[config.mk]
export PLATFORM = asap7
export DESIGN_NAME = serial_frame_rx_flat
export DESIGN_NICKNAME = d
export VERILOG_FILES = /design/src/rtl/serial_frame_rx_pkg.sv /design/src/rtl/serial_frame_rx_if.sv /design/src/rtl/serial_frame_rx_bit_sync.sv /design/src/rtl/serial_frame_rx.sv /design/src/flat_wrapper.sv
export SDC_FILE = /design/constraint.sdc
export NUM_CORES = 1
export LEC_CHECK = 0
export BUFFER_PORTS_ARGS = -buffer_cell BUFx2_ASAP7_75t_R
export CAP_MARGIN = 20
export CORE_MARGIN = 1.5
export CORE_UTILIZATION = 35
export CORNER = BC
export CTS_CLUSTER_DIAMETER = 15
export DETAILED_ROUTE_END_ITERATION = 10
export PLACE_DENSITY = 0.53
export SYNTH_ARGS = -nofsm -noshare
export SYNTH_HDL_FRONTEND = slang
export SYNTH_SLANG_ARGS = --single-unit
[constraint.sdc]
# times in ps, capacitances in fF
create_clock -name CLOCK_50 -period 260 [get_ports CLOCK_50]
set_input_delay 26 -clock CLOCK_50 [delete_from_list [all_inputs] [get_ports CLOCK_50]]
set_output_delay 26 -clock CLOCK_50 [all_outputs]
set_load 0.5 [all_outputs]
[src/rtl/serial_frame_rx_pkg.sv]
// Shared serial link definitions: receiver state encoding, frame
// geometry and line polarity common to transmitter and receiver.
package serial_link_pkg;

    localparam int DATA_BITS      = 8;
    localparam int BIT_CYCLES_DEF = 16384;

    localparam logic LINE_IDLE   = 1'b0;
    localparam logic START_LEVEL = 1'b1;

    typedef enum logic [2:0] {
        IDLE,
        START,
        DATA,
        STOP,
        WAIT_LOW
    } rx_state_t;

endpackage

[src/rtl/serial_frame_rx_if.sv]
// Receiver-to-PIO bundle: byte, valid/ack handshake and status.
// master = receiver (drives data/status), slave = PIO (drives rxAck).
interface serial_frame_rx_if #(
    parameter int W = 8
) ();

    logic [W-1:0] rxData;
    logic         rxValid;
    logic         rxAck;
    logic         isReceiving;
    logic         frameErr;
    logic         overrun;

    modport master (
        output rxData,
        output rxValid,
        output isReceiving,
        output frameErr,
        output overrun,
        input  rxAck
    );

    modport slave (
        input  rxData,
        input  rxValid,
        input  isReceiving,
        input  frameErr,
        input  overrun,
        output rxAck
    );

endinterface

[src/rtl/serial_frame_rx_bit_sync.sv]
// Two-flop synchronizer, synchronous active-low reset to 0.
// Ports: clk, resetN, d (async in), q (synchronized out).
module bit_sync #(
    parameter int WIDTH = 1
) (
    input  logic             clk,
    input  logic             resetN,
    input  logic [WIDTH-1:0] d,
    output logic [WIDTH-1:0] q
);

    logic [WIDTH-1:0] meta;

    always_ff @(posedge clk) begin
        if (!resetN) begin
            meta <= '0;
            q    <= '0;
        end else begin
            meta <= d;
            q    <= meta;
        end
    end

endmodule

[src/rtl/serial_frame_rx.sv]
// Serial frame receiver: mid-bit sampling, start glitch rejection,
// stop check, valid/ack hand-off. Ports: CLOCK_50, reset_n,
// serialIn (async line), rx (master: rxData/rxValid/rxAck/status).
module serial_frame_rx #(
    parameter int BIT_CYCLES = serial_link_pkg::BIT_CYCLES_DEF,
    parameter int DATA_BITS  = serial_link_pkg::DATA_BITS
) (
    input  logic               CLOCK_50,
    input  logic               reset_n,
    input  logic               serialIn,
    serial_frame_rx_if.master  rx
);

    import serial_link_pkg::*;

    localparam int CW = $clog2(BIT_CYCLES);
    localparam int IW = $clog2(DATA_BITS);

    localparam logic [CW-1:0] HALF_LAST = CW'(BIT_CYCLES / 2 - 1);
    localparam logic [CW-1:0] FULL_LAST = CW'(BIT_CYCLES - 1);
    localparam logic [IW-1:0] LAST_IDX  = IW'(DATA_BITS - 1);

    rx_state_t            state;
    logic [CW-1:0]        cnt;
    logic [IW-1:0]        idx;
    logic [DATA_BITS-1:0] shiftReg;
    logic [DATA_BITS-1:0] dataQ;
    logic                 validQ;
    logic                 frameErrQ;
    logic                 overrunQ;
    logic                 s;
    logic                 sPrev;
    logic [1:0]           warm;

    bit_sync #(
        .WIDTH (1)
    ) uSync (
        .clk    (CLOCK_50),
        .resetN (reset_n),
        .d      (serialIn),
        .q      (s)
    );

    // The synchronizer resets to 0, so its output is meaningless for
    // two cycles; sPrev is held high until then so a line that is
    // already high out of reset is not mistaken for a start edge.
    always_ff @(posedge CLOCK_50) begin
        if (!reset_n) begin
            state     <= IDLE;
            cnt       <= '0;
            idx       <= '0;
            shiftReg  <= '0;
            dataQ     <= '0;
            validQ    <= 1'b0;
            frameErrQ <= 1'b0;
            overrunQ  <= 1'b0;
            sPrev     <= 1'b1;
            warm      <= 2'b00;
        end else begin
            warm  <= {warm[0], 1'b1};
            sPrev <= warm[1] ? s : 1'b1;
            cnt   <= cnt + 1'b1;

            if (rx.rxAck) begin
                validQ    <= 1'b0;
                frameErrQ <= 1'b0;
                overrunQ  <= 1'b0;
            end

            unique case (state)
                IDLE: begin
                    if (warm[1] && s == START_LEVEL) begin
                        if (sPrev == LINE_IDLE) begin
                            state <= START;
                            cnt   <= '0;
                        end else begin
                            state <= WAIT_LOW;
                        end
                    end
                end
                START: begin
                    if (cnt == HALF_LAST) begin
                        cnt <= '0;
                        idx <= '0;
                        if (s == START_LEVEL) begin
                            state <= DATA;
                        end else begin
                            state <= IDLE;
                        end
                    end
                end
                DATA: begin
                    if (cnt == FULL_LAST) begin
                        cnt      <= '0;
                        idx      <= idx + 1'b1;
                        shiftReg <= {s, shiftReg[DATA_BITS-1:1]};
                        if (idx == LAST_IDX) begin
                            state <= STOP;
                        end
                    end
                end
                STOP: begin
                    if (cnt == FULL_LAST) begin
                        cnt <= '0;
                        if (s == LINE_IDLE) begin
                            // An ack in this cycle frees the slot,
                            // so the new byte wins over overrun.
                            if (!validQ || rx.rxAck) begin
                                dataQ  <= shiftReg;
                                validQ <= 1'b1;
                            end else begin
                                overrunQ <= 1'b1;
                            end
                            state <= IDLE;
                        end else begin
                            frameErrQ <= 1'b1;
                            state     <= WAIT_LOW;
                        end
                    end
                end
                WAIT_LOW: begin
                    if (s == LINE_IDLE) begin
                        state <= IDLE;
                    end
                end
                default: state <= IDLE;
            endcase
        end
    end

    assign rx.rxData      = dataQ;
    assign rx.rxValid     = validQ;
    assign rx.frameErr    = frameErrQ;
    assign rx.overrun     = overrunQ;
    assign rx.isReceiving = (state == DATA) || (state == STOP);

endmodule
[src/flat_wrapper.sv]
// flat-port wrapper written by rule: the top's interface ports become plain ports
module serial_frame_rx_flat import serial_link_pkg::*;
#(
    parameter int BIT_CYCLES = serial_link_pkg::BIT_CYCLES_DEF,
    parameter int DATA_BITS  = serial_link_pkg::DATA_BITS
)
  (CLOCK_50, reset_n, serialIn, rx_rxData, rx_rxValid, rx_isReceiving, rx_frameErr, rx_overrun, rx_rxAck);
  serial_frame_rx_if rx_i ();
  input  logic CLOCK_50;
  input  logic reset_n;
  input  logic serialIn;
  output wire logic [$bits(rx_i.rxData)-1:0] rx_rxData;
  output wire logic [$bits(rx_i.rxValid)-1:0] rx_rxValid;
  output wire logic [$bits(rx_i.isReceiving)-1:0] rx_isReceiving;
  output wire logic [$bits(rx_i.frameErr)-1:0] rx_frameErr;
  output wire logic [$bits(rx_i.overrun)-1:0] rx_overrun;
  input wire logic [$bits(rx_i.rxAck)-1:0] rx_rxAck;
  assign rx_rxData = rx_i.rxData;
  assign rx_rxValid = rx_i.rxValid;
  assign rx_isReceiving = rx_i.isReceiving;
  assign rx_frameErr = rx_i.frameErr;
  assign rx_overrun = rx_i.overrun;
  assign rx_i.rxAck = rx_rxAck;
  serial_frame_rx #(.BIT_CYCLES(BIT_CYCLES), .DATA_BITS(DATA_BITS)) u_core (.CLOCK_50(CLOCK_50), .reset_n(reset_n), .serialIn(serialIn), .rx(rx_i));
endmodule
[asap7_excerpts/config.mk]
# From asap7/config.mk (excerpt)
# A value set with ?= is a default, which the design's own settings replace.
export DONT_USE_CELLS          = *x1p*_ASAP7* *xp*_ASAP7*
export DONT_USE_CELLS          += SDF* ICG*
export PLACE_DENSITY ?= 0.60
export MIN_ROUTING_LAYER       ?= M2
export MIN_CLK_ROUTING_LAYER   ?= M4
export MAX_ROUTING_LAYER       ?= M7
[asap7_excerpts/tech.lef]
# From asap7/lef/asap7_tech_1x_201209.lef (excerpt)
LAYER M1
  TYPE ROUTING ;
  DIRECTION VERTICAL ;
  PITCH 0.036 ;
  WIDTH 0.018 ;
END M1
LAYER M2
  TYPE ROUTING ;
  DIRECTION HORIZONTAL ;
  WIDTH 0.018 ;
  PITCH 0.045 0.036 ;
END M2
LAYER M3
  TYPE ROUTING ;
  DIRECTION VERTICAL ;
  PITCH 0.036 ;
  WIDTH 0.018 ;
END M3
LAYER M4
  TYPE ROUTING ;
  DIRECTION HORIZONTAL ;
  PITCH 0.048 ;
  WIDTH 0.024 ;
END M4
LAYER M5
  TYPE ROUTING ;
  DIRECTION VERTICAL ;
  PITCH 0.048 ;
  WIDTH 0.024 ;
END M5
LAYER M6
  TYPE ROUTING ;
  DIRECTION HORIZONTAL ;
  PITCH 0.064 ;
  WIDTH 0.032 ;
END M6
LAYER M7
  TYPE ROUTING ;
  DIRECTION VERTICAL ;
  PITCH 0.064 ;
  WIDTH 0.032 ;
  TYPE ROUTING ;
  DIRECTION VERTICAL ;
END M7
# From asap7/lef/asap7sc7p5t_28_R_1x_220121a.lef (excerpt)
SITE asap7sc7p5t
  CLASS CORE ;
  SIZE 0.054 BY 0.270 ;
END asap7sc7p5t
[asap7_excerpts/setRC.tcl]
# From asap7/setRC.tcl (excerpt)
# Resistance in kohm and capacitance in fF, per um of wire. Final timing uses extracted values instead.
set_layer_rc -layer M2 -resistance 4.62311E-02 -capacitance 1.84542E-01
set_layer_rc -layer M3 -resistance 3.63251E-02 -capacitance 1.53955E-01
set_layer_rc -layer M4 -resistance 2.03083E-02 -capacitance 1.89434E-01
set_layer_rc -layer M5 -resistance 1.93005E-02 -capacitance 1.71593E-01
set_layer_rc -layer M6 -resistance 1.18619E-02 -capacitance 1.76146E-01
set_layer_rc -layer M7 -resistance 1.25311E-02 -capacitance 1.47030E-01
set_wire_rc -signal -resistance 3.23151E-02 -capacitance 1.73323E-01
set_wire_rc -clock -resistance 5.13971E-02 -capacitance 1.44549E-01
[asap7_excerpts/cells.lib]
/* Excerpt of the cell library that the flow read, with its values unchanged. Cells: for some kinds
   of gate, the type with the most instances after synthesis of run 1. Some cells of the worst setup
   path after layout of run 1 are included. Some of that path's arcs have their delay table, with
   only the index points near the path's slews and loads. Of an arc's conditions, only those that
   set its delay on the path are kept. Units and nominal conditions, the same in each file, are
   given once. Everything else is left out. */
/* asap7/lib/NLDM/asap7sc7p5t_AO_RVT_FF_nldm_211120.lib.gz */
library (asap7sc7p5t_AO_RVT_FF_nldm_211120) {
  delay_model : table_lookup;
  capacitive_load_unit (1,ff);
  leakage_power_unit : "1pW";
  time_unit : "1ps";
  voltage_unit : "1V";
  input_threshold_pct_fall : 50;
  input_threshold_pct_rise : 50;
  nom_temperature : 0;
  nom_voltage : 0.77;
  output_threshold_pct_fall : 50;
  output_threshold_pct_rise : 50;
  slew_lower_threshold_pct_fall : 10;
  slew_lower_threshold_pct_rise : 10;
  slew_upper_threshold_pct_fall : 90;
  slew_upper_threshold_pct_rise : 90;
  operating_conditions (PVT_0P77V_0C) {
    process : 1;
    temperature : 0;
    voltage : 0.77;
  }
  lu_table_template (delay_template_7x7_x1) {
    variable_1 : input_net_transition;
    variable_2 : total_output_net_capacitance;
  }
  cell (AOI21x1_ASAP7_75t_R) {
    area : 0.11664;
    pin (Y) {
      direction : output;
      function : "(!A1 * !B) + (!A2 * !B)";
      max_capacitance : 23.04;
      timing () {
        related_pin : "A2";
        timing_sense : negative_unate;
        timing_type : combinational;
        cell_fall (delay_template_7x7_x1) {
          index_1 ("20, 40, 80");
          index_2 ("0.36, 0.72, 1.44");
          values ( \
            "7.27869, 8.257, 10.0469", \
            "8.80713, 10.0276, 12.2812", \
            "10.6259, 12.1806, 15.0858" \
          );
        }
      }
    }
    pin (A1) {
      direction : input;
      capacitance : 1.23979;
      rise_capacitance : 1.22328;
      fall_capacitance : 1.23979;
    }
    pin (A2) {
      direction : input;
      capacitance : 1.08977;
      rise_capacitance : 1.08884;
      fall_capacitance : 1.08977;
    }
    pin (B) {
      direction : input;
      capacitance : 1.24162;
      rise_capacitance : 1.24162;
      fall_capacitance : 1.23913;
    }
  }
}
/* asap7/lib/NLDM/asap7sc7p5t_INVBUF_RVT_FF_nldm_220122.lib.gz */
library (asap7sc7p5t_INVBUF_RVT_FF_nldm_211120) {
  cell (INVx1_ASAP7_75t_R) {
    area : 0.04374;
    leakage_power () {
      value : 32.6162;
    }
    pin (Y) {
      direction : output;
      function : "!A";
      max_capacitance : 46.08;
    }
    pin (A) {
      direction : input;
      capacitance : 0.683716;
      rise_capacitance : 0.683678;
      fall_capacitance : 0.683716;
    }
  }
}
/* asap7/lib/NLDM/asap7sc7p5t_OA_RVT_FF_nldm_211120.lib.gz */
library (asap7sc7p5t_OA_RVT_FF_nldm_211120) {
  lu_table_template (delay_template_7x7_x1) {
    variable_1 : input_net_transition;
    variable_2 : total_output_net_capacitance;
  }
  cell (OA211x2_ASAP7_75t_R) {
    area : 0.11664;
    leakage_power () {
      value : 109.87;
    }
    pin (Y) {
      direction : output;
      function : "(A1 * B * C) + (A2 * B * C)";
      max_capacitance : 92.16;
      timing () {
        related_pin : "B";
        timing_sense : positive_unate;
        timing_type : combinational;
        when : "(A1 * A2 * C)";
        cell_fall (delay_template_7x7_x1) {
          index_1 ("10, 20, 40");
          index_2 ("1.44, 2.88");
          values ( \
            "27.1545, 30.0301", \
            "30.2822, 33.1619", \
            "37.2423, 40.0897" \
          );
        }
      }
    }
    pin (A1) {
      direction : input;
      capacitance : 0.541166;
      rise_capacitance : 0.536639;
      fall_capacitance : 0.541166;
    }
    pin (A2) {
      direction : input;
      capacitance : 0.570419;
      rise_capacitance : 0.570067;
      fall_capacitance : 0.570419;
    }
    pin (B) {
      direction : input;
      capacitance : 0.437017;
      rise_capacitance : 0.437017;
      fall_capacitance : 0.430291;
    }
    pin (C) {
      direction : input;
      capacitance : 0.447261;
      rise_capacitance : 0.447261;
      fall_capacitance : 0.439142;
    }
  }
}
/* asap7/lib/NLDM/asap7sc7p5t_SIMPLE_RVT_FF_nldm_211120.lib.gz */
library (asap7sc7p5t_SIMPLE_RVT_FF_nldm_250407) {
  lu_table_template (delay_template_7x7) {
    variable_1 : input_net_transition;
    variable_2 : total_output_net_capacitance;
  }
  cell (NAND2x1_ASAP7_75t_R) {
    area : 0.08748;
    cell_leakage_power : 73.0228;
    leakage_power () {
      value : 73.0228;
    }
    pin (Y) {
      direction : output;
      function : "(!A) + (!B)";
      max_capacitance : 46.08;
    }
    pin (A) {
      direction : input;
      capacitance : 1.07898;
      rise_capacitance : 1.07898;
      fall_capacitance : 1.04531;
    }
    pin (B) {
      direction : input;
      capacitance : 1.08055;
      rise_capacitance : 1.07894;
      fall_capacitance : 1.08055;
    }
  }
  cell (NOR2x2_ASAP7_75t_R) {
    area : 0.1458;
    pin (Y) {
      direction : output;
      function : "(!A * !B)";
      max_capacitance : 92.16;
      timing () {
        related_pin : "B";
        timing_sense : negative_unate;
        timing_type : combinational;
        cell_rise (delay_template_7x7) {
          index_1 ("20, 40");
          index_2 ("1.44, 2.88, 5.76");
          values ( \
            "9.25752, 12.0381, 16.54", \
            "11.6423, 15.2468, 21.14" \
          );
        }
      }
    }
    pin (A) {
      direction : input;
      capacitance : 2.10831;
      rise_capacitance : 2.03878;
      fall_capacitance : 2.10831;
    }
    pin (B) {
      direction : input;
      capacitance : 2.22658;
      rise_capacitance : 2.22658;
      fall_capacitance : 2.22236;
    }
  }
  cell (OR3x1_ASAP7_75t_R) {
    area : 0.08748;
    cell_leakage_power : 72.8067;
    leakage_power () {
      value : 72.8067;
    }
    pin (Y) {
      direction : output;
      function : "(A) + (B) + (C)";
      max_capacitance : 46.08;
    }
    pin (A) {
      direction : input;
      capacitance : 0.653695;
      rise_capacitance : 0.653695;
      fall_capacitance : 0.652467;
    }
    pin (B) {
      direction : input;
      capacitance : 0.613187;
      rise_capacitance : 0.60146;
      fall_capacitance : 0.613187;
    }
    pin (C) {
      direction : input;
      capacitance : 0.646268;
      rise_capacitance : 0.633163;
      fall_capacitance : 0.646268;
    }
  }
  cell (OR5x1_ASAP7_75t_R) {
    area : 0.11664;
    pin (Y) {
      direction : output;
      function : "(A) + (B) + (C) + (D) + (E)";
      max_capacitance : 46.08;
      timing () {
        related_pin : "B";
        timing_sense : positive_unate;
        timing_type : combinational;
        cell_fall (delay_template_7x7) {
          index_1 ("20, 40, 80");
          index_2 ("2.88, 5.76, 11.52");
          values ( \
            "38.9584, 47.469, 62.2066", \
            "43.0967, 51.6327, 66.4131", \
            "49.5397, 58.2588, 73.3213" \
          );
        }
      }
    }
    pin (A) {
      direction : input;
      capacitance : 0.56734;
      rise_capacitance : 0.56734;
      fall_capacitance : 0.565436;
    }
    pin (B) {
      direction : input;
      capacitance : 0.522478;
      rise_capacitance : 0.511084;
      fall_capacitance : 0.522478;
    }
    pin (C) {
      direction : input;
      capacitance : 0.520474;
      rise_capacitance : 0.508527;
      fall_capacitance : 0.520474;
    }
    pin (D) {
      direction : input;
      capacitance : 0.52088;
      rise_capacitance : 0.508005;
      fall_capacitance : 0.52088;
    }
    pin (E) {
      direction : input;
      capacitance : 0.561649;
      rise_capacitance : 0.547954;
      fall_capacitance : 0.561649;
    }
  }
}
/* asap7/lib/NLDM/asap7sc7p5t_SEQ_RVT_FF_nldm_220123.lib */
library (asap7sc7p5t_SEQ_RVT_FF_nldm_220123) {
  lu_table_template (delay_template_7x7) {
    variable_1 : input_net_transition;
    variable_2 : total_output_net_capacitance;
  }
  cell (DFFHQNx1_ASAP7_75t_R) {
    area : 0.2916;
    leakage_power () {
      value : 150.698;
    }
    pin (QN) {
      direction : output;
      function : "IQN";
      max_capacitance : 46.08;
      timing () {
        related_pin : "CLK";
        timing_sense : non_unate;
        timing_type : rising_edge;
        cell_fall (delay_template_7x7) {
          index_1 ("10, 20, 40, 80");
          index_2 ("1.44, 2.88, 5.76");
          values ( \
            "37.3171, 43.095, 51.954", \
            "40.0331, 45.8049, 54.6668", \
            "43.9543, 49.7248, 58.5865", \
            "49.1282, 54.8955, 63.7651" \
          );
        }
      }
    }
    pin (CLK) {
      direction : input;
      capacitance : 0.52201;
      rise_capacitance : 0.517449;
      fall_capacitance : 0.52201;
    }
    pin (D) {
      direction : input;
      capacitance : 0.62135;
      rise_capacitance : 0.62135;
      fall_capacitance : 0.619256;
    }
    ff (IQN,IQNN) {
      clocked_on : "CLK";
      next_state : "!D";
    }
  }
}
# [Word-level counts from Yosys, hierarchy flattened]
# Cells that the tools add are included.
[classes] n_addsub=2 n_eq_ne=13 mux=33 bitwise_logic=1 reduce_logical=12
[ops] op="14-bit 2-to-1 mux" count=4
[ops] op="14-bit one-hot mux with 3 select lines" count=1
[ops] op="3-bit 2-to-1 mux" count=10
[ops] op="1-bit 2-to-1 mux" count=15
[ops] op="3-bit one-hot mux with 5 select lines" count=1
[ops] op="14-bit by 1-bit adder with 14-bit output, second input constant" count=1
[ops] op="14-bit by 13-bit equality test with 1-bit output, second input constant" count=1
[ops] op="14-bit equality test, second input constant" count=1
[ops] op="2-bit by 1-bit inequality test with 1-bit output, second input constant" count=5
[ops] op="3-bit by 2-bit equality test with 1-bit output, second input constant" count=2
[ops] op="3-bit equality test, second input constant" count=2
[ops] op="3-bit one-hot mux with 2 select lines" count=1
[ops] op="6-bit AND reduction" count=1
[ops] op="2-bit AND reduction" count=2
[ops] op="4-bit AND reduction" count=1
[ops] op="3-bit by 1-bit adder with 3-bit output, second input constant" count=1
[ops] op="3-bit by 1-bit equality test with 1-bit output, second input constant" count=1
[ops] op="3-bit zero test" count=1
[ops] op="3-bit AND reduction" count=1
[ops] op="1-bit logical OR" count=2
[ops] op="2-bit 2-to-1 mux" count=1
[ops] op="2-bit inequality test, second input constant" count=1
[ops] op="2-bit nonzero test" count=1
[ops] op="2-bit OR reduction" count=1
[ops] op="other kinds (3)" count=3
[totals] regBits=44 input_bits=4 output_inout_bits=12 elab_cells=74

# [Longest topological paths before layout]
# Gate-level depths: netlist of run 1.
[depth] ltp_word=6 depth_mapped=9 mapped_depth_nobuf=6

# [Hierarchy]
# From an unflattened synthesis of run 1, not the netlist that was laid out.
[unflattened] hier_cells=220 hier_area_um2=29.058
[by_module_without_submodules] mod="serial_frame_rx" instances=1 cells_per_inst=214 area_each_um2=28.139 seq_area_each_um2=12.247
[by_module_without_submodules] mod="bit_sync" instances=1 cells_per_inst=6 area_each_um2=0.919 seq_area_each_um2=0.583

# [Worst setup path before layout of run 1]
# Ideal clock, no wire load.
[synth_timing] kind="flip-flop to flip-flop" from="register u_core.cnt[0]" to="register u_core.dataQ[6] (netlist: u_core.rx.rxData[6])" setup_time_ps=15.2 arrival_ps=205.3 t_required_ps=244.8 path_slack_ps=39.5 path_stages_with_launch=10 path_cell_list="DFFHQNx1 OR5x1 BUFx6f NOR3x2 NAND2x2 OR4x1 BUFx6f BUFx12f NAND2x1 OA211x2"
[synth_via] elab_chain_cells=2
[synth_lines] item="from (decl)" line="serial_frame_rx.sv:24" rtl="logic [CW-1:0] cnt;"
[synth_lines] item="from (signal assigned)" line="serial_frame_rx.sv:62" rtl="cnt <= cnt + 1'b1;"
[synth_lines] item="14-bit equality test" line="serial_frame_rx.sv:103" rtl="if (cnt == FULL_LAST) begin"
[synth_lines] item="4-bit AND reduction (no line)"
[synth_lines] item="to (signal assigned)" line="serial_frame_rx.sv:109" rtl="dataQ <= shiftReg;"
[synth_lines] item="to (decl)" line="serial_frame_rx.sv:27" rtl="logic [DATA_BITS-1:0] dataQ;"
# Every way passes these cells.
# A chain may end at the register's enable or synchronous reset.

# [Worst setup path after layout of run 1]
[layout_timing] from="register u_core.cnt[1]" to="register u_core.cnt[13]"
[layout_via] elab_chain_cells=4
[layout_lines] item="14-bit by 1-bit adder with 14-bit output" line="serial_frame_rx.sv:62"
[layout_lines] item="14-bit 2-to-1 mux" line="serial_frame_rx.sv:73" rtl="if (sPrev == LINE_IDLE) begin"
[layout_lines] item="14-bit 2-to-1 mux" line="serial_frame_rx.sv:72" rtl="if (warm[1] && s == START_LEVEL) begin"
[layout_lines] item="14-bit one-hot mux with 3 select lines *" line="serial_frame_rx.sv:70" rtl="unique case (state)"
# Every way passes the cells marked *; elsewhere a longest branch is shown, timed or not.

# [Cells and area after synthesis of run 1, for the excerpt's cell types]
[synth_cells_by_type] cell_type="DFFHQNx1" count=44 total_area_um2=12.830
[synth_cells_by_type] cell_type="NAND2x1" count=30 total_area_um2=2.624
[synth_cells_by_type] cell_type="INVx1" count=30 total_area_um2=1.312
[synth_cells_by_type] cell_type="OA211x2" count=20 total_area_um2=2.333
[synth_cells_by_type] cell_type="OR3x1" count=13 total_area_um2=1.137
[synth_cells_by_type] cell_type="AOI21x1" count=3 total_area_um2=0.350
[synth_cells_by_type] cell_type="OR5x1" count=3 total_area_um2=0.350
[synth_cells_by_type] cell_type="NOR2x2" count=1 total_area_um2=0.146
[synth_cells_by_type] cell_type="types not in the excerpt (24)" count=83 total_area_um2=8.690
[synth_cells_by_type] cell_type="total" count=227 total_area_um2=29.772

# [Slew, load and delay along the final worst setup path of run 1]
# With extracted wires. A load is pins plus wire; the timer also models wire resistance, so a delay can differ from the table's value at that load.
[layout_path_start] kind="flip-flop to flip-flop" launch_clk_at_ps=41.7
[layout_path_arcs] cell_type="DFFHQNx1" pins="CLK->QN" edges="rise->fall" wire_delay_in_ps=0.0 input_slew_ps=32.5 output_load_fF=3.53 arc_delay_ps=50.2
[layout_path_arcs] cell_type="OR5x1" pins="B->Y" edges="fall->fall" wire_delay_in_ps=0.2 input_slew_ps=28.5 output_load_fF=7.86 arc_delay_ps=53.7
[layout_path_arcs] cell_type="OR4x2" pins="C->Y" edges="fall->fall" wire_delay_in_ps=1.5 input_slew_ps=49.9 output_load_fF=4.10 arc_delay_ps=43.9
[layout_path_arcs] cell_type="NOR2x2" pins="B->Y" edges="fall->rise" wire_delay_in_ps=0.3 input_slew_ps=20.2 output_load_fF=4.80 arc_delay_ps=14.8
[layout_path_arcs] cell_type="AOI21x1" pins="A2->Y" edges="rise->fall" wire_delay_in_ps=0.2 input_slew_ps=22.7 output_load_fF=0.63 arc_delay_ps=8.3
[layout_path_arcs] cell_type="OA21x2" pins="A1->Y" edges="fall->fall" wire_delay_in_ps=0.0 input_slew_ps=13.2 output_load_fF=10.33 arc_delay_ps=30.3
[layout_path_arcs] cell_type="OA211x2" pins="B->Y" edges="fall->fall" wire_delay_in_ps=0.8 input_slew_ps=32.2 output_load_fF=0.69 arc_delay_ps=33.0
[layout_capture] arrival_ps=279.0 t_required_ps=303.3 path_slack_ps=24.2

==> metrics.md, run 1 <==
| Metric | Value |
|---|---|
| Run status | complete, no violations |
| Final hold violations | 0 |
| Worst-Margin Slew | 67.0 ps |
| Fmax | 4240 MHz |
| Inserted Clock Buffers | 5 |
| Worst skew pair latency | 42 ps |
| Pwr dens | 18300 nW/um^2 |
| M3 WL post-DR | 197 um |
| Die width | 12.2 um |
| Syn_area_per_cell | 0.131 um^2 |
| Buffers on Ports | 15 |
| Layout Nets | 248 |
| CP Launch Type | flip-flop |
| Post-route cell area | 33.1 um^2 |
| Max Used Layer | M5 |
| Via count | 1836 |
| CP Capture Type | flip-flop |
| Setup TNS | 0 ps |
| First DRT Iteration DRCs | 80 |
| N_diodes | 0 |
| P&R area growth vs syn | 11.3% |
| Fraction of layout cells with a size suffix above 1 | 36.7% |
| Sequential area share after synthesis | 43.1% |
| Post-synth cell types | 32 |
| Setup CP Type | reg2reg |
| Most common cell after layout, fill and taps aside | DFFHQNx1 |
| Fillers | 397 |
| Max Slew Vio Count | 0 |
| Slew headroom | 79.1% |
| Most frequent cells in the layout | DFFHQNx1 (44), INVx1 (30), NAND2x1 (30), BUFx2 (22), OA211x2 (20) |
| Yosys warning total | 1 |
| Clock Sink Count | 44 |
| Worst Path Required | 303 ps |
| Largest net degree at the start of global routing | 30 |
| Switching Power | 0.000162 W |
| Die ar. | 149 um^2 |
| Final core utilization | 40.5% |
| Placed instance area | 31.9 um^2 |
| DRC errors left | 0 |
| Post-synth top area share | 43.1% |
| Vias in the first global route | 1766 |
| DRT M2 WL | 211 um |
| Syn nets | 231 |
| Die Y | 12.2 um |
| Final total power | 0.000605 W |
| CTS tree | done |
| Drt first pass iters | 4 |
| Antenna viol nets, final | 0 |
| Clock-pin slew on the worst setup and hold paths | 32 ps |
| CP Max Fanout | 13 |
| Max_cap viols | 0 |
| Switching share of total power | 26.7% |
| GPL Wtd Cong | 0.509 |
| Area contributors post-synth | DFFHQNx1 (43%), NAND2x1 (8.8%), OA211x2 (7.8%) |
| Register share of total power | 47.5% |
| Detailed Route WL | 449 um |
| Clk pwr share | 32.1% |
| Htree depth | 2 |
| Global-route wire length before repair | 767 um |
| VDD IR-drop max | 0.00532 V |
| Bufs on Longest Clock Path | 2 |
| Global route overflow | 0 |
| CP arrival | 279 ps |
| Yosys reg bits | 44 |
| Mapped Area | 29.8 um^2 |
| Post-CTS setup buffer count | 0 |
| Clock Root Buffer | BUFx2 |
| Clock period minus worst slack | 236 ps |
| Unrepaired setup endpoints after global routing | no |
| Post-CTS resize count | 0 |
| Core Region | 81.8 um^2 |
| Async SR Flop Fraction | 0% |
| # hold bufs at CTS | 2 |
| Comb power frac | 20.4% |
| Routed vias/inst | 5.90 |
| Total track usage | 3.87% |
| # rows | 33 |
| P_leak | 21.6 nW |
| Post-DP HPWL | 317 um |
| Worst hold slack | 3.79 ps |
| Routed wl M4 | 29 um |
| Main synth FF type | DFFHQNx1 |
| HP Class | in2reg |
| Post-Synthesis Cells | 227 |
| Initial core utilization | 36.4% |
| Final setup fails | 0 |
| Post-synth top area cell | DFFHQNx1 |
| Layout Skew | 4.72 ps |
| Tcrit/Tclk final | 90.7% |
| I/O pin cnt | 16 |
| DR WL/cell | 1.44 um |
| Internal power | 0.000444 W |
synthesized netlist by cell type (all sizes together), types with 5 or more instances:
master,number
AND2,5
AND3,17
DFFHQN,44
OA211,20
NOR2,9
OA21,11
BUF,13
NAND2,32
OR2,5
INV,31
AO21,6
OR3,15
flip-flops by register name, indices dropped and copies added (netlist names):
signal / count
u_core.uSync.meta: 1
u_core.shiftReg: 8
u_core.rx.overrun: 1
u_core.rx.rxValid: 1
u_core.idx: 3
u_core.sPrev: 1
u_core.state: 3
u_core.uSync.q: 1
u_core.rx.rxData: 8
u_core.rx.frameErr: 1
u_core.cnt: 14
u_core.warm: 2
critical path: stages (launching register included):
cell	delay (ps)
DFFHQNx1	50
OR5x1	54
OR4x2	44
NOR2x2	15
AOI21x1	8
OA21x2	30
OA211x2	33
routing by layer:
metal  GRT usage (%)  up-vias
M1                 -      791
M2              9.33      967
M3              6.87       61
M4              1.49       17
M5              1.26        0
M6                 0        0
M7                 0        -
power by group through the flow:
stage | registers, W | logic, W | clock network (W)
after floorplan | 0.000296 | 0.000116 | 0
after global placement | 0.000298 | 0.000123 | 0
after detailed placement | 0.000298 | 0.000123 | 0
after CTS | 0.000288 | 0.000124 | 0.000198
after global routing | 0.000289 | 0.000129 | 0.000204
final | 0.000288 | 0.000124 | 0.000194
metrics by stage:
| stage | std cells | setup slack [ps] |
|---|---|---|
| after floorplan | 227 | 39.5 |
| after global placement | 301 | 23.0 |
| after detailed placement | 301 | 21.3 |
| after CTS | 311 | 25.9 |
| after global routing | 311 | 17.2 |
| final | 311 | 24.2 |
path summary, 6_finish.rpt:
path,end,cells past startpoint,slack (ps),from
min reg2reg,u_core.warm[1]$_SDFF_PN0_,1,34,u_core.warm[0]$_DFF_P_
max reg2reg,u_core.cnt[13]$_SDFF_PN0_,6,24,u_core.cnt[1]$_SDFF_PN0_
max,u_core.cnt[13]$_SDFF_PN0_,6,24,u_core.cnt[1]$_SDFF_PN0_
min,u_core.warm[0]$_DFF_P_,1,4,reset_n
cell families (layout without fill, tap and decap cells):
logic type      Yosys count  in the layout  synth area share, %
compound gates           44             44                 16.1
xor+xnor                  2              2                 1.08
buf+inv                  44             62                 9.40
flops                    44             44                 43.1
simple gates             93             93                 30.3
cell type report:
class                           count  area, um^2  area share (%)
Sequential cell                    44        12.8            38.7
Tap cell                           66        1.92            5.81
Timing Repair Buffer               23        1.76            5.32
Clock buffer                        7        1.04            3.12
Multi-Input combinational cell    139        14.1            42.7
Inverter                           31        1.37            4.14
Clock inverter                      1      0.0729           0.220
Power figures use the tool's default switching activity.
==> run 2: changes to the inputs <==
--- a/config.mk
+++ b/config.mk
@@ -12,7 +12,6 @@
 export CORNER = BC
 export CTS_CLUSTER_DIAMETER = 15
 export DETAILED_ROUTE_END_ITERATION = 10
-export PLACE_DENSITY = 0.53
 export SYNTH_ARGS = -nofsm -noshare
 export SYNTH_HDL_FRONTEND = slang
 export SYNTH_SLANG_ARGS = --single-unit
==> constraint.sdc (replaced) <==
# times in ps, capacitances in fF
create_clock -name CLOCK_50 -period 190 [get_ports CLOCK_50]
set_input_delay 19 -clock CLOCK_50 [delete_from_list [all_inputs] [get_ports CLOCK_50]]
set_output_delay 19 -clock CLOCK_50 [all_outputs]
set_load 0.5 [all_outputs]
==> metrics.md, run 2 (same netlist as run 1, synthesis figures left out) <==
| Metric | Value |
|---|---|
| Drt first pass iters | 2 |
| Most frequent cells in the layout | DFFHQNx1 (43), BUFx3 (40), INVx1 (30), NAND2x1 (29), BUFx2 (26) |
| Post-DP HPWL | 357 um |
| RR Endpoint | u_core.rx.rxData[7]$_SDFFE_PN0P_ |
| Layout Nets | 293 |
| Global-route wire length before repair | 881 um |
| Worst hold slack | 2.44 ps |
| Fmax | 4750 MHz |
| DR WL/cell | 1.47 um |
| Clock period minus worst slack | 211 ps |
| P&R area growth vs syn | 25.6% |
| Max_cap viols | 0 |
| Routed vias/inst | 5.91 |
| Die width | 12.2 um |
| P_leak | 28.2 nW |
| Worst-Margin Slew | 44.6 ps |
| CP Capture Type | flip-flop |
| First DRT Iteration DRCs | 55 |
| Clock Root Buffer | BUFx2 |
| I/O pin cnt | 16 |
| Worst R2R Setup Slack | -21 ps |
| Most common cell after layout, fill and taps aside | DFFHQNx1 |
| Run status | finished with violations |
| Final WS setup | -20.6 ps |
| Top reg by flops | u_core.cnt |
| Worst R2R Path Depth | 8 |
| Unrepaired setup endpoints after global routing | yes |
| CP Launch Type | flip-flop |
| Tcrit/Tclk final | 111% |
| Initial core utilization | 36.4% |
| Inserted Clock Buffers | 5 |
| Fraction of layout cells with a size suffix above 1 | 47.6% |
| Max Slew Vio Count | 0 |
| Via count | 2103 |
| Clock Sink Count | 44 |
| N_diodes | 0 |
| Setup CP Type | reg2reg |
| Antenna viol nets, final | 0 |
| Bufs on Longest Clock Path | 2 |
| Global route overflow | 0 |
| Largest net degree at the start of global routing | 19 |
| Clock-pin slew on the worst setup and hold paths | 33 ps |
| Die Y | 12.2 um |
| Htree depth | 2 |
| VDD IR-drop max | 0.00682 V |
| Fillers | 423 |
| Total track usage | 4.41% |
| Die ar. | 149 um^2 |
| Worst skew pair latency | 44 ps |
| Buffers on Ports | 15 |
| Core Region | 81.8 um^2 |
| DRC errors left | 0 |
| Critical Path Start | u_core.cnt[4]$_SDFF_PN0_ |
| CTS tree | done |
| Worst setup path end | u_core.rx.rxData[7]$_SDFFE_PN0P_ |
| CP arrival | 244 ps |
| Detailed Route WL | 524 um |
| # rows | 33 |
| Reg-to-Reg Start | u_core.cnt[4]$_SDFF_PN0_ |
| GPL Wtd Cong | 0.545 |
| HP Class | in2reg |
| Crit path cell chain | OR5x1, BUFx6f, NOR3x2, NAND2x2, OR4x1, BUFx6f, NAND2x2, OA211x2 |
| Failing checks | negative setup slack |
| Worst Path Required | 223 ps |
| Final setup fails | 33 |
| Delay of the slowest critical-path stage | 42 ps |
| Layout Skew | 5.86 ps |
| Slew headroom | 86.1% |
| Pwr dens | 23400 nW/um^2 |
| Setup TNS | -367 ps |
| Final hold violations | 0 |
| CP Max Fanout | 8 |
| Vias in the first global route | 1971 |
| Max FFs per register | 14 |
| CP max-delay cell | DFFHQNx1 |
==> run 2: cell types whose count changed in the layout (fill, tap and decap cells not counted) <==
cell,before,now
AND3x2,8,9
AND3x1,9,8
DFFHQNx1,44,43
NAND2x2,2,3
BUFx3,6,40
NAND2x1,30,29
BUFx2,22,26
DFFHQNx2,0,1
BUFx12,1,0
INVx6,0,1
BUFx6f,0,7
==> run 2: per-layer routing <==
layer | global-route usage [%] | routed length, um | vias to the layer above
M6 | 0 | 0 | 0
M7 | 0 | 0 | -
M3 | 8.31 | 237 | 98
M1 | - | - | 881
M5 | 1.15 | 11 | 0
M2 | 10.7 | 230 | 1112
M4 | 1.33 | 45 | 12
==> run 2: critical path: cells and delay by family, from the launching register on <==
family,cells,cell delay (ps)
compound gates,1,20
buf+inv,2,35
flops,1,42
simple gates,5,98
==> run 2: worst min-delay path by stage <==
| stage | startpoint | end | slack [ps] | cells past startpoint |
|---|---|---|---|---|
| after global placement | u_core.uSync.meta$_SDFF_PN0_ | u_core.uSync.q$_SDFF_PN0_ | 33 | 1 |
| after detailed placement | u_core.uSync.meta$_SDFF_PN0_ | u_core.uSync.q$_SDFF_PN0_ | 33 | 1 |
| final | reset_n | u_core.warm[0]$_DFF_P_ | 2 | 2 |
| after global routing | reset_n | u_core.warm[0]$_DFF_P_ | 1 | 2 |
| after floorplan | reset_n | u_core.warm[0]$_DFF_P_ | 10 | 0 |
| after CTS | reset_n | u_core.warm[0]$_DFF_P_ | 2 | 2 |
==> run 2: final cells by class <==
cell class              count  area [um^2]  area share [%]
multi-input cells         139         14.2            38.0
flip-flops and latches     44         12.8            34.3
repair buffers             68         6.05            16.2
well taps                  66         1.92            5.15
inverters                  31         1.37            3.66
clock buffers               6        0.802            2.14
clock inverters             2        0.190           0.507
==> run 2: timing repair <==
| item | in CTS | in global routing |
|---|---|---|
| resized for setup | 5 | 3 |
| setup endpoints to repair | 37 | 39 |
| gates cloned | 2 | 1 |
| hold buffers | 5 | 0 |
| pin swaps | 12 | 10 |
| setup buffers | 3 | 3 |
| endpoints found under the hold margin | 4 | 0 |
==> run 2: stage by stage <==
stage	cells	worst slack, ps	power, W	instance area (um^2)	utilization, %
global placement	334	-19.2	0.000627	35.1	42.9
finish	356	-20.6	0.000875	37.4	45.7
detailed placement	334	-18.6	0.000628	35.1	42.9
floorplan	227	-30.3	0.000571	29.9	-
CTS	352	-16.8	0.000872	36.9	45.2
global route	356	-28.5	0.000902	37.4	45.7
==> run 2: report_power, final <==
part           switching (W)  internal (W)  leakage (nW)
sequential         0.0000133      0.000377          7.23
combinational       0.000102      0.000137          20.2
clock               0.000131      0.000115         0.821
==> run 3: changes to the inputs <==
--- a/config.mk
+++ b/config.mk
@@ -12,6 +12,7 @@
 export CORNER = BC
 export CTS_CLUSTER_DIAMETER = 15
 export DETAILED_ROUTE_END_ITERATION = 10
+export PLACE_DENSITY = 0.59
 export SYNTH_ARGS = -nofsm -noshare
 export SYNTH_HDL_FRONTEND = slang
 export SYNTH_SLANG_ARGS = --single-unit
==> metrics.md, run 3 (same netlist as run 1, synthesis figures left out) <==
| Metric | Value |
|---|---|
| Initial core utilization | 36.4% |
| Non-filler cells, final | 359 |
| Final WS setup | -20.1 ps |
| DRC errors left | 0 |
| Tcrit/Tclk final | 111% |
| Die ar. | 149 um^2 |
| Antenna viol nets, final | 0 |
| I/O pin cnt | 16 |
| Fraction of layout cells with a size suffix above 1 | 49.5% |
| Htree depth | 2 |
| Routed vias/inst | 5.77 |
| GPL Wtd Cong | 0.551 |
| Global route overflow | 0 |
| P_leak | 29.9 nW |
| Die Y | 12.2 um |
| Total track usage | 4.43% |
| Layout Nets | 296 |
| Buffers on Ports | 15 |
| Worst skew pair latency | 43 ps |
| CP Launch Type | flip-flop |
| Most frequent cells in the layout | DFFHQNx1 (44), BUFx3 (38), INVx1 (30), BUFx2 (27), NAND2x1 (24) |
| Max FFs per register | 14 |
| P&R area growth vs syn | 28.9% |
| Placed cells | 336 |
| Clock-pin slew on the worst setup and hold paths | 35 ps |
| VDD IR-drop max | 0.00570 V |
| N_diodes | 0 |
| Max_cap viols | 0 |
| Drt first pass iters | 3 |
| Global-route wire length before repair | 886 um |
| Fmax | 4760 MHz |
| Via count | 2073 |
| Clock period minus worst slack | 210 ps |
| Die width | 12.2 um |
| # rows | 33 |
| First DRT Iteration DRCs | 45 |
| Run status | finished with violations |
| Bufs on Longest Clock Path | 2 |
| Worst-Margin Slew | 35.3 ps |
| Layout Skew | 4.39 ps |
| CP arrival | 245 ps |
| Max Slew Vio Count | 0 |
| HP Class | in2reg |
| Most common cell after layout, fill and taps aside | DFFHQNx1 |
| Post-route cell area | 38.4 um^2 |
| Slew headroom | 89.0% |
| Final setup fails | 37 |
| Final hold violations | 0 |
| CTS tree | done |
| Inserted Clock Buffers | 5 |
| Largest net degree at the start of global routing | 23 |
| Clock Sink Count | 44 |
| Core Region | 81.8 um^2 |
| Setup CP Type | reg2reg |
| Pwr dens | 22600 nW/um^2 |
| Placed instance area | 35.4 um^2 |
| Worst hold slack | 6.39 ps |
| Failing checks | negative setup slack |
| Worst Path Required | 225 ps |
| Post-DP HPWL | 357 um |
| Fillers | 429 |
| CP Capture Type | flip-flop |
| Worst slack, placed | -21.1 ps |
| Top reg by flops | u_core.cnt |
| Detailed Route WL | 523 um |
| Clock Root Buffer | BUFx2 |
| Unrepaired setup endpoints after global routing | yes |
| DR WL/cell | 1.46 um |
| CP Max Fanout | 8 |
| Vias in the first global route | 1987 |
-- run 3: cell type report --
class	count	area (um^2)	area share [%]
clock buffer	6	0.802	2.09
clock inverter	2	0.190	0.494
inverter	31	1.37	3.57
multi-input combinational	139	14.6	38.1
sequential	44	12.8	33.4
tap	66	1.92	5.02
timing repair buffer	71	6.65	17.3
-- run 3: worst max-delay path, stage by stage (launching register included) --
cell and delay, ps:
DFFHQNx1 42, OR5x1 37, BUFx6f 16, NOR3x2 16
NAND2x2 9, OR4x1 30, BUFx6f 20, NAND2x1 10
OA211x2 19
-- run 3: layer usage --
| layer | global-route usage (%) | share of wire [%] | up-vias | wire length, um |
|---|---|---|---|---|
| M1 | - | - | 887 | - |
| M2 | 9.91 | 43 | 1112 | 227 |
| M3 | 8.88 | 50 | 60 | 260 |
| M4 | 1.36 | 4.4 | 14 | 23 |
| M5 | 1.29 | 2.3 | 0 | 12 |
| M6 | 0 | 0 | 0 | 0 |
| M7 | 0 | 0 | - | 0 |
-- run 3: through the flow --
| stage | TNS [ps] | total power (W) | util, % |
|---|---|---|---|
| 4_1_cts | -394 | 0.000872 | 45.7 |
| 6_report | -521 | 0.000869 | 46.9 |
| 2_1_floorplan | -650 | 0.000571 | - |
| 3_5_place_dp | -527 | 0.000631 | 43.3 |
| 3_3_place_gp | -471 | 0.000632 | 43.3 |
| 5_1_grt | -752 | 0.000896 | 46.9 |
-- run 3: worst paths after layout --
kind / start / end / slack (ps) / depth (start not counted)
setup / recovery: u_core.cnt[4]$_SDFF_PN0_ / u_core.rx.rxData[2]$_SDFFE_PN0P_ / -20 / 8
hold / removal: reset_n / u_core.state[0]$_SDFFE_PN0P_ / 6 / 3
setup reg to reg: u_core.cnt[4]$_SDFF_PN0_ / u_core.rx.rxData[2]$_SDFFE_PN0P_ / -20 / 8
hold reg to reg: u_core.warm[0]$_DFF_P_ / u_core.warm[1]$_SDFF_PN0_ / 31 / 1
-- run 3: timing repair --
action,in CTS,in global routing
pin swaps,16,16
setup buffers,3,4
hold buffers,6,0
gates cloned,2,0
endpoints found under the hold margin,7,0
resized for setup,3,9
setup endpoints to repair,37,38
-- run 3: where the power goes --
part           internal [W]  switching (W)
clock network      0.000115       0.000132
registers          0.000376      0.0000105
logic              0.000132       0.000103
total              0.000623       0.000245
